`src/rtl/mprc_beat_serializer.sv`:
```
// Grant beat serializer: splits one wide Grant beat into RATIO narrow beats, slice 0 flows through.
// Optional MPRC_SER_STATS_EN adds wrapping message/stall counters.
module mprc_beat_serializer #(
  parameter  int unsigned DATA_W = 32,
  parameter  int unsigned RATIO  = 4,
  parameter  int unsigned AB_W   = 2,
  localparam int unsigned CNT_W  = (RATIO > 1) ? $clog2(RATIO) : 1
) (
  input  logic                     clk,
  input  logic                     reset,
  input  logic                     io_in_valid,
  output logic                     io_in_ready,
  input  logic [AB_W-1:0]          io_in_bits_addr_beat,
  input  logic [1:0]               io_in_bits_client_xact_id,
  input  logic [3:0]               io_in_bits_manager_xact_id,
  input  logic                     io_in_bits_is_builtin_type,
  input  logic [3:0]               io_in_bits_g_type,
  input  logic                     io_in_bits_has_data,
  input  logic [DATA_W*RATIO-1:0]  io_in_bits_data,
  input  logic                     io_out_ready,
  output logic                     io_out_valid,
  output logic [AB_W+CNT_W-1:0]    io_out_bits_addr_beat,
  output logic [1:0]               io_out_bits_client_xact_id,
  output logic [3:0]               io_out_bits_manager_xact_id,
  output logic                     io_out_bits_is_builtin_type,
  output logic [3:0]               io_out_bits_g_type,
  output logic [DATA_W-1:0]        io_out_bits_data,
  output logic [CNT_W-1:0]         io_cnt,
  output logic                     io_done
`ifdef MPRC_SER_STATS_EN
  ,
  output logic [15:0]              io_stat_msgs,
  output logic [15:0]              io_stat_stalls
`endif
);

  typedef enum logic {IDLE, BUSY} state_t;

  state_t                        state;
  logic [CNT_W-1:0]              cnt;
  logic [AB_W-1:0]               addr_beat_q;
  logic [1:0]                    client_id_q;
  logic [3:0]                    manager_id_q;
  logic                          builtin_q;
  logic [3:0]                    g_type_q;
  logic [RATIO-1:0][DATA_W-1:0]  payload_q;

  logic busy;
  logic in_fire;
  logic out_fire;
  logic last_slice;
  logic split;

  assign busy       = (state == BUSY);
  assign in_fire    = io_in_valid & io_in_ready;
  assign out_fire   = io_out_valid & io_out_ready;
  assign last_slice = (cnt == CNT_W'(RATIO - 1));
  assign split      = io_in_bits_has_data & (RATIO > 1);

  // In IDLE slice 0 and the header flow straight through; in BUSY everything comes from the capture registers.
  always_comb begin
    io_out_valid                = io_in_valid;
    io_in_ready                 = io_out_ready;
    io_out_bits_client_xact_id  = io_in_bits_client_xact_id;
    io_out_bits_manager_xact_id = io_in_bits_manager_xact_id;
    io_out_bits_is_builtin_type = io_in_bits_is_builtin_type;
    io_out_bits_g_type          = io_in_bits_g_type;
    io_out_bits_data            = io_in_bits_data[DATA_W-1:0];
    io_out_bits_addr_beat       = {io_in_bits_addr_beat, CNT_W'(0)};
    io_done                     = in_fire & ~split;
    if (busy) begin
      io_out_valid                = 1'b1;
      io_in_ready                 = 1'b0;
      io_out_bits_client_xact_id  = client_id_q;
      io_out_bits_manager_xact_id = manager_id_q;
      io_out_bits_is_builtin_type = builtin_q;
      io_out_bits_g_type          = g_type_q;
      io_out_bits_data            = payload_q[cnt];
      io_out_bits_addr_beat       = {addr_beat_q, cnt};
      io_done                     = out_fire & last_slice;
    end
  end

  assign io_cnt = cnt;

  // State, slice counter and message capture.
  always_ff @(posedge clk or negedge reset) begin
    if (!reset) begin
      state        <= IDLE;
      cnt          <= '0;
      addr_beat_q  <= '0;
      client_id_q  <= '0;
      manager_id_q <= '0;
      builtin_q    <= 1'b0;
      g_type_q     <= '0;
      payload_q    <= '0;
    end else begin
      case (state)
        IDLE: begin
          if (in_fire && split) begin
            addr_beat_q  <= io_in_bits_addr_beat;
            client_id_q  <= io_in_bits_client_xact_id;
            manager_id_q <= io_in_bits_manager_xact_id;
            builtin_q    <= io_in_bits_is_builtin_type;
            g_type_q     <= io_in_bits_g_type;
            payload_q    <= io_in_bits_data;
            cnt          <= CNT_W'(1);
            state        <= BUSY;
          end
        end
        BUSY: begin
          if (out_fire) begin
            if (last_slice) begin
              cnt   <= '0;
              state <= IDLE;
            end else begin
              cnt <= cnt + CNT_W'(1);
            end
          end
        end
        default: begin
          cnt   <= '0;
          state <= IDLE;
        end
      endcase
    end
  end

`ifdef MPRC_SER_STATS_EN
  // Wrapping completed-message and downstream-stall counters.
  always_ff @(posedge clk or negedge reset) begin
    if (!reset) begin
      io_stat_msgs   <= '0;
      io_stat_stalls <= '0;
    end else begin
      if (io_done)
        io_stat_msgs <= io_stat_msgs + 16'd1;
      if (io_out_valid && !io_out_ready)
        io_stat_stalls <= io_stat_stalls + 16'd1;
    end
  end
`endif

endmodule

```
`config.mk`:
```
export PLATFORM = asap7
export DESIGN_NAME = mprc_beat_serializer
export DESIGN_NICKNAME = d
export VERILOG_FILES = /design/src/rtl/mprc_beat_serializer.sv
export SDC_FILE = /design/constraint.sdc
export NUM_CORES = 1
export LEC_CHECK = 0
export BUFFER_PORTS_ARGS = -buffer_cell BUFx4_ASAP7_75t_R
export CORE_ASPECT_RATIO = 1.25
export CORE_MARGIN = 1
export CORE_UTILIZATION = 55
export CORNER = TC
export CTS_CLUSTER_DIAMETER = 25
export DETAILED_ROUTE_END_ITERATION = 16
export PLACE_DENSITY = 0.82
export SYNTH_ARGS = -nofsm -noshare
export SYNTH_HDL_FRONTEND = slang
export SYNTH_SLANG_ARGS = --single-unit
export TNS_END_PERCENT = 20
```
`constraint.sdc`:
```
# times in ps, capacitances in fF
create_clock -name clk -period 300 [get_ports clk]
set_clock_uncertainty 20 [all_clocks]
set_input_delay 30 -clock clk [delete_from_list [all_inputs] [get_ports clk]]
set_output_delay 30 -clock clk [all_outputs]
set_load 1 [all_outputs]
```
# After elaboration in Yosys (flattened, before gate mapping)
# Index checks and enable logic that the tools add are counted.
[totals]
elab_cells = 44
output_inout_bits = 52
input_bits = 146
reg_bits = 144
[classes]
add_sub_neg = 1
n_bitwise = 6
n_lt_le_gt_ge = 1
n_mux = 19
eq_ne = 3
reduce_logical = 3
[ops]
columns = ["op", "count"]
rows = [
  ["32-bit binary-select mux with 2-bit select", 1],
  ["32-bit 2-to-1 mux", 2],
  ["4-bit 2-to-1 mux", 3],
  ["2-bit 2-to-1 mux", 4],
  ["1-bit 2-to-1 mux", 7],
  ["1-bit bitwise AND", 4],
  ["2-bit case mux with 2 select lines", 1],
  ["2-bit AND reduction", 2],
  ["2-bit by 3-bit < comparator with 1-bit output, second input constant", 1],
  ["2-bit by 1-bit adder with 2-bit output, second input constant", 1],
  ["2-bit == test, second input constant", 1],
  ["2-bit by 1-bit inequality test with 1-bit output, second input constant", 1],
  ["2-bit inequality test, second input constant", 1],
  ["1-bit inverter", 2],
  ["1-bit case mux with 2 select lines", 1],
  ["1-bit logical AND", 1],
]

# Longest topological paths before layout
# Gate-level depths: netlist (run 1).
[logic_depth]
ltp_word = 5
mapped_depth = 8
ltp_nobuf = 4

# Least setup slack after synthesis (run 1)
# No wires, ideal clock.
[synth_path]
path_type = "register -> output"
startpoint = "reg cnt[0], in the netlist io_cnt[0]"
endpoint = "out io_out_bits_data[22]"
setup_slack_ps = 31.7
required_time_ps = 250.0
t_arrival_ps = 218.3
stages_incl_launch_ff = 6
cell_sequence = "DFFASRHQNx1 > BUFx2 > BUFx2 > NAND2x1 > OA211x2 > AO221x1"
[synth_between]
elab_chain_len = 3
[synth_lines]
columns = ["item", "line", "rtl"]
rows = [
  ["start: declaration", "40", "logic [CNT_W-1:0] cnt;"],
  ["start signal: assignment", "117", "cnt <= cnt + CNT_W'(1);"],
  ["32-bit binary-select mux with 2-bit select", "78", "io_out_bits_data = payload_q[cnt];"],
  ["32-bit 2-to-1 mux (implied by the code)", "78", ""],
  ["32-bit 2-to-1 mux", "71", "if (busy) begin"],
  ["end: declaration", "27", "output logic [DATA_W-1:0] io_out_bits_data,"],
]
# No other way between the ends. The select of a mux whose other input is x is not followed.

# Final worst setup path (run 1)
[layout_path]
startpoint = "reg state, in the netlist busy"
endpoint = "out io_out_bits_data[2]"
[layout_between]
elab_chain_len = 1
[layout_lines]
columns = ["item", "line", "rtl"]
rows = [
  ["start: declaration", "39", "state_t state;"],
  ["start signal: assignment", "89", "state <= IDLE;"],
  ["start signal: assignment", "108", "state <= BUSY;"],
  ["start signal: assignment", "115", "state <= IDLE;"],
  ["32-bit 2-to-1 mux", "71", ""],
]
# No other way between the ends.

==> impl_metrics.toml, run 1 <==
[clock_tree]
numCtsBuffers = 17
cts_max_path_buffers = 2
cts_tree = "built"
root_buffer = "BUFx4"
h-tree-depth = 4
clkTransAtPathRegs_ps = 18
clock_latency_ps = 85
cts_sinks = 144

[sta]
setup_viol = 191
hold_slack_ps = 2.73
setup_ws_ps = -65.8
finalCriticalPeriod_ps = 366
rsz0062_at_grt = "yes"
timing.final.crit_share_pct = 122
final-hold-violation-count = 0
max_freq_mhz = 2730
maxSlewHeadroom_pct = 38.6
worstMarginPinSlew_ps = 196
maxSlewViolCount = 0

[finish]
drive_gt1_share_pct = 53.3
area_delta_synth_final_pct = 62.2
final_nets = 1644
final_core_util_pct = 90.4
stdcell_count = 1627
diodes = 0
fin_area_um2 = 177

[synth]
yosysSeqAreaShare_pct = 50.0
yosys_register_bits = 144
synth.top_cell.area_share_pct = 50.0
synth_area_leaders = "DFFASRHQNx1, AO21x1, NOR2x1"
synthDistinctLibCells = 22
yosys_warnings = 1
syn_inst = 729
synth_top_area_cell = "DFFASRHQNx1"
synth_area_um2 = 109
syn_avg_cell_area_um2 = 0.150

[place]
port_buffers = 197
globalplace.congestion = 0.584
dpl_worst_slack_ps = 11.1
post-place-cells = 1172
hpwlAfterDp_um = 1780
placedInstanceArea_um2 = 138

[drt]
drt-m2-wl_um = 902
vias = 11000
wl_per_cell_um = 2.26
wl_m4_um = 475
first_pass_iters = 4
ant_nets = 0
route.m3.wl_um = 2090
drc = 0
drt_wl_total_um = 3680
drt_iter0_drc = 315
vias_per_cell = 6.78

[floorplanning]
die_area_um2 = 259
die_w_um = 14.6
io_pins = 198
initial_core_util_pct = 55.7
rows = 58
die_h_um = 17.8
coreArea_um2 = 196

[power]
ir_drop_v = 0.00640
p_leak_uw = 0.141
p_per_area_mw_per_mm2 = 20100

[grt]
grt_max_degree = 53
grt_usage_pct = 13.6
grt-ovfl-total = 0
first_global_vias = 9410
grt_pass1_wl_um = 4540

[critical_path]
critPathKind = "flip-flop to output pin"
crit_required_ps = 250
crit_fanout = 20
critPathLaunchType = "flip-flop"
cp.arrival_ps = 316
endpoint_kind = "output pin"

[run_status]
violations = "setup timing"
status = "finished, violations left"

[flow_run]
maxCapViolations = 0

[min_path]
hold_path.class = "input port to flip-flop"
## registers in the layout, summed over array words and instances, names as in the netlist
signal / count
client_id_q: 2
addr_beat_q: 2
payload_q: 128
io_cnt: 2
manager_id_q: 4
builtin_q: 1
g_type_q: 4
busy: 1
## placed cells by master (no fill, tap or decap), types with 2 or more instances in the layout
master,n
AND2x2,32
AND2x4,2
AND3x1,2
AO21x1,156
AO221x1,32
AOI21x1,2
BUFx10,21
BUFx12f,9
BUFx2,407
BUFx3,19
BUFx4,173
BUFx4f,28
BUFx6f,28
DFFASRHQNx1,144
INVx1,37
INVx2,2
INVx3,4
INVx4,3
INVx5,2
INVx6,2
NAND2x1,30
NAND2x2,4
NOR2x1,122
NOR2x2,2
OA211x2,32
OAI21x1,31
OR2x2,32
OR3x1,3
TIEHIx1,144
## critical path, cell delays in order, from the launching register on
cell and delay, ps:
DFFASRHQNx1 76, BUFx3 32, INVx2 15, AND2x4 24
BUFx12f 21, AO221x1 30, BUFx4 25
## per-layer routing
| metal | share of wire [%] | GRT usage (%) |
|---|---|---|
| M5 | 5.8 | 5.35 |
| M2 | 24 | 27.3 |
| M7 | 0.054 | 0 |
| M4 | 13 | 3.26 |
| M6 | 0 | 0 |
| M3 | 57 | 30.4 |
## per-stage QoR
stage	setup TNS, ps	power [uW]
final	-6440	3570
after global routing	-7238	3640
after CTS	-2322	3330
after detailed placement	0	2660
after global placement	0	2640
after floorplan	0	2240
## cells by family after synthesis
| group | Yosys count | share of synthesized area, % |
|---|---|---|
| compound gates | 255 | 23.9 |
| simple gates | 231 | 18.6 |
| flops | 144 | 50.0 |
| buf+inv | 98 | 7.55 |
| other cells | 1 | 0.0400 |
## where the power goes
part           switching, uW  leakage [uW]  internal, uW
logic                    787         0.109          1030
registers                241        0.0244           987
clock network            243       0.00689           283
total                   1270         0.141          2300
## what timing repair did
action / CTS / global route
setup buffers: 5 / 3
endpoints found under the setup margin: 50 / 162
gates cloned: 4 / 6
hold endpoints to repair: 188 / 131
resized for setup: 40 / 44
hold buffers: 244 / 161
pin swaps: 6 / 9
## final timing paths
| path | cells past startpoint | end | start | slack (ps) |
|---|---|---|---|---|
| worst max-delay path | 6 | io_out_bits_data[2] | busy | -66 |
| worst min-delay path | 5 | payload_q[103] | io_in_bits_data[103] | 3 |
| worst max register to register | 9 | payload_q[43] | busy | -57 |
| worst min register to register | 2 | payload_q[123] | payload_q[123] | 49 |
| max in group asynchronous | 6 | payload_q[11] | reset | 153 |
| min in group asynchronous | 6 | manager_id_q[1] | reset | 16 |
## synth_stat cells
cell type and instances:
BUFx3 14, OR3x1 3, DFFASRHQNx1 144, NOR2x1 124, TIEHIx1 1, BUFx6f 2
AOI21x1 2, OR4x1 1, AO32x1 1, OR2x2 32, BUFx12f 10, AO21x1 156
INVx1 39, AND2x4 1, OAI21x1 31, NAND2x1 34, BUFx2 33, AO221x1 32
AND2x2 33, OA21x2 1, AND3x1 3, OA211x2 32
## layout make-up
class                   count  area [um^2]
repair buffers            666         59.6
flip-flops and latches    144         54.6
multi-input cells         486         46.8
fillers                   560         18.9
tie cells                 144         6.30
clock buffers              21         3.89
well taps                 116         3.38
inverters                  39         1.74
clock inverters            11        0.991
(Power assumes the default switching activity.)
==> run 2, diff against run 1 <==
--- a/config.mk
+++ b/config.mk
@@ -13,6 +13,7 @@
 export CTS_CLUSTER_DIAMETER = 25
 export DETAILED_ROUTE_END_ITERATION = 16
 export PLACE_DENSITY = 0.82
+export SKIP_CTS_REPAIR_TIMING = 1
 export SYNTH_ARGS = -nofsm -noshare
 export SYNTH_HDL_FRONTEND = slang
 export SYNTH_SLANG_ARGS = --single-unit
==> run 2 against run 1 <==
Effect of this change: the flow finishes with violations (hold timing, setup timing); clock power decreased by 1%; worst setup slack worse by 12 ps; utilization is 8.1 points lower; die area unchanged; non-clock buffer count is 181 lower; global-route usage fell by 2.0 points; clock-buffer cell count is the same; design area shrank 8.9%; largest cell class is now flip-flops and latches; largest power group unchanged.
==> impl_metrics.toml, run 2 (synthesis results as in run 1) <==
[run_status]
status = "finished, violations left"
violations = "hold timing, setup timing"

[clock_tree]
clkTransAtPathRegs_ps = 16
clock_latency_ps = 83
cts_max_path_buffers = 2
numCtsBuffers = 17
cts_sinks = 144
root_buffer = "BUFx4"
cts_tree = "built"
h-tree-depth = 4

[drt]
ant_nets = 0
vias = 9438
drt_iter0_drc = 238
first_pass_iters = 4
drc = 0
wl_per_cell_um = 1.93
drt_wl_total_um = 2790
wl_m4_um = 303
vias_per_cell = 6.53
route.m3.wl_um = 1530
drt-m2-wl_um = 812

[min_path]
hp-start = "io_in_bits_data[10]"
hold_path.class = "input port to flip-flop"

[sta]
worstMarginPinSlew_ps = 194
maxSlewHeadroom_pct = 39.3
setup_ws_ps = -78.0
max_freq_mhz = 2650
finalCriticalPeriod_ps = 378
timing.final.crit_share_pct = 126
maxSlewViolCount = 0
setup_viol = 49
final-hold-violation-count = 94
hold_slack_ps = -44.1
rsz0062_at_grt = "yes"

[grt]
grt_pass1_wl_um = 3830
grt-ovfl-total = 0
grt_usage_pct = 11.6
grt_max_degree = 53
first_global_vias = 7810

[power]
p_leak_uw = 0.124
fin_total_pwr_uw = 3360
ir_drop_v = 0.00606
p_per_area_mw_per_mm2 = 20800

[finish]
largest_reg_flops = 128
nFillCells = 795
drive_gt1_share_pct = 46.5
top_regs = "payload_q x128, g_type_q x4, manager_id_q x4"
fin_area_um2 = 161
area_delta_synth_final_pct = 47.8
final_common_cell = "BUFx2"
largest-register = "payload_q"
final_cell_mix = "BUFx2, BUFx4, AO21x1"
diodes = 0
stdcell_count = 1446
final_nets = 1463

[floorplanning]
die_area_um2 = 259
coreArea_um2 = 196
die_w_um = 14.6
initial_core_util_pct = 55.7
io_pins = 198
die_h_um = 17.8
rows = 58

[place]
dpl_worst_slack_ps = 11.1
placedInstanceArea_um2 = 138
hpwlAfterDp_um = 1780
post-place-cells = 1172
globalplace.congestion = 0.584
port_buffers = 197

[critical_path]
critPathKind = "flip-flop to output pin"
r2r_start = "busy"
crit_required_ps = 250
endpoint_kind = "output pin"
cp.arrival_ps = 328
crit_fanout = 44
startpoint = "busy"
critPathLaunchType = "flip-flop"

[flow_run]
maxCapViolations = 0
==> run 2: changes by cell type in the layout (fill, tap and decap cells not counted), sizes merged <==
cell,before,now
BUF,687,506
==> run 2: routing by layer <==
metal | GRT usage, % | vias to the layer above | part of all wire (%)
M3 | 24.3 | 737 | 55
M1 | - | 3492 | -
M6 | 0 | 0 | 0
M2 | 24.1 | 5045 | 29
M5 | 5.39 | 2 | 5.2
M7 | 0 | - | 0
M4 | 3.17 | 162 | 11
==> run 2: final cells by class <==
cell class | instances | area [um^2] | share of cell area [%]
flip-flops and latches | 144 | 54.6 | 33.8
multi-input cells | 486 | 46.4 | 28.7
inverters | 39 | 1.76 | 1.09
repair buffers | 485 | 44.2 | 27.3
clock inverters | 11 | 0.991 | 0.614
well taps | 116 | 3.38 | 2.09
tie cells | 144 | 6.30 | 3.90
clock buffers | 21 | 3.89 | 2.41
==> run 2: report_power, final <==
part,internal [uW],switching (uW)
sequential,987,223
clock,282,237
combinational,939,693
==> run 2: metrics by stage <==
step	setup TNS [ps]	util (%)
2_1_floorplan	0	-
3_3_place_gp	0	70.4
3_5_place_dp	0	70.4
4_1_cts	-3508	72.9
5_1_grt	-3809	82.3
6_report	-3280	82.3
==> run 2: path summary, 6_finish.rpt <==
check | endpoint | slack [ps] | cells after the start
max in group asynchronous | payload_q[11] | 169 | 5
min in group asynchronous | payload_q[28] | 5 | 5
setup / recovery | io_out_bits_manager_xact_id[3] | -78 | 4
hold / removal | payload_q[10] | -44 | 2
setup reg to reg | builtin_q | 5 | 7
hold reg to reg | payload_q[101] | 49 | 2
==> run 2: critical path, stage by stage, from the launching register on <==
cell and delay [ps]:
DFFASRHQNx1 77, BUFx4 65, NOR2x1 28, AO21x1 26, BUFx4 26
==> run 3, diff against run 2 <==
==> constraint.sdc (replaced) <==
# times in ps, capacitances in fF
create_clock -name clk -period 420 [get_ports clk]
set_clock_uncertainty 20 [all_clocks]
set_input_delay 42 -clock clk [delete_from_list [all_inputs] [get_ports clk]]
set_output_delay 42 -clock clk [all_outputs]
set_load 1 [all_outputs]
==> run 3 against run 2 <==
Effect of this change: the flow finishes with violations (hold timing, slew limit); combinational power down 29%; register-to-register slack worse by 3 ps; critical path depth grew 2; die area stayed put; cell count decreased by 2.6%; via count is 4.0% lower; flip-flop and latch count is the same; sequential share of layout area increased by 0.97 points; sequential power decreased by 29%; critical path type is now flip-flop to flip-flop.
==> impl_metrics.toml, run 3 (synthesis results as in run 1) <==
[floorplanning]
die_w_um = 14.6
rows = 58
coreArea_um2 = 196
io_pins = 198
initial_core_util_pct = 55.7
die_area_um2 = 259
die_h_um = 17.8

[critical_path]
crit_fanout = 138
critPathKind = "flip-flop to flip-flop"
crit_required_ps = 478
cp.arrival_ps = 476
critPathLaunchType = "flip-flop"
endpoint_kind = "flip-flop"
r2r_cells = 6

[drt]
vias = 9064
vias_per_cell = 6.44
ant_nets = 0
drc = 0
drt_iter0_drc = 315
first_pass_iters = 4
drt_wl_total_um = 2640
wl_per_cell_um = 1.87

[clock_tree]
cts_max_path_buffers = 2
clkTransAtPathRegs_ps = 16
clock_latency_ps = 84
h-tree-depth = 4
numCtsBuffers = 17
cts_sinks = 144
cts_tree = "built"
root_buffer = "BUFx4"

[place]
port_buffers = 197
hpwlAfterDp_um = 1650
globalplace.congestion = 0.582
dpl_worst_slack_ps = 81.7

[sta]
timing.final.crit_share_pct = 99.7
finalCriticalPeriod_ps = 419
setup_viol = 0
rsz0062_at_grt = "no"
setup_ws_ps = 1.42
max_freq_mhz = 2390
hold_slack_ps = -32.7
final-hold-violation-count = 65
maxSlewViolCount = 64
worstMarginPinSlew_ps = 375
maxSlewHeadroom_pct = -17.1

[power]
p_leak_uw = 0.116
p_per_area_mw_per_mm2 = 15100
ir_drop_v = 0.00429

[finish]
final_nets = 1427
largest-register = "payload_q"
largest_reg_flops = 128
drive_gt1_share_pct = 44.8
final_cell_mix = "BUFx2, BUFx4, AO21x1"
final_core_util_pct = 80.0
final_common_cell = "BUFx2"
area_delta_synth_final_pct = 43.7
diodes = 0
top_regs = "payload_q x128, g_type_q x4, manager_id_q x4"

[grt]
grt-ovfl-total = 0
grt_pass1_wl_um = 3730
first_global_vias = 7580
grt_usage_pct = 11.2
grt_max_degree = 139

[flow_run]
maxCapViolations = 0

[run_status]
status = "finished, violations left"
violations = "hold timing, slew limit"

[min_path]
hold_depth = 2
hold_path.class = "input port to flip-flop"
[run 3: area by class of cell]
| class | count | area, um^2 |
|---|---|---|
| Clock buffer | 18 | 3.57 |
| Clock inverter | 12 | 1.06 |
| Fill cell | 859 | 39.2 |
| Inverter | 39 | 1.72 |
| Multi-Input combinational cell | 486 | 46.5 |
| Sequential cell | 144 | 54.6 |
| Tap cell | 116 | 3.38 |
| Tie cell | 144 | 6.30 |
| Timing Repair Buffer | 449 | 39.9 |
[run 3: worst paths after layout]
check / start / endpoint / slack (ps)
worst max-delay path: busy / payload_q[77] / 1
worst min-delay path: io_in_bits_client_xact_id[1] / client_id_q[1] / -33
worst max register to register: busy / payload_q[77] / 1
worst min register to register: payload_q[98] / payload_q[98] / 49
max in group asynchronous: reset / payload_q[45] / 306
min in group asynchronous: reset / g_type_q[3] / 15
[run 3: worst max-delay path, cell delays in order (launching register included)]
cell,delay [ps]
DFFASRHQNx1,76
AND2x4,27
AND3x1,38
BUFx24,38
NOR2x1,43
AO21x1,31
BUFx2,21
[run 3: metrics by stage]
step,total power (uW),cell area [um^2],TNS (ps),hold WS [ps],cells
floorplan,1600,116,0,0.837,872
global placement,1840,135,0,48.5,1141
detailed placement,1860,135,0,48.3,1141
CTS,2210,139,-165,-41.8,1171
global route,2450,157,0,-38.1,1408
finish,2380,157,0,-32.7,1408
[run 3: power breakdown]
| part | internal (uW) | switching, uW | total [uW] |
|---|---|---|---|
| registers | 705 | 158 | 863 |
| clock network | 190 | 168 | 358 |
| logic | 670 | 485 | 1150 |
| total | 1560 | 810 | 2380 |
[run 3: per-layer routing]
metal,track usage (%),routed length (um),up-vias
M2,23.6,781,4799
M6,0,0,0
M1,-,-,3418
M7,0,0,-
M5,5.67,156,2
M3,22.3,1420,682
M4,3.71,283,163
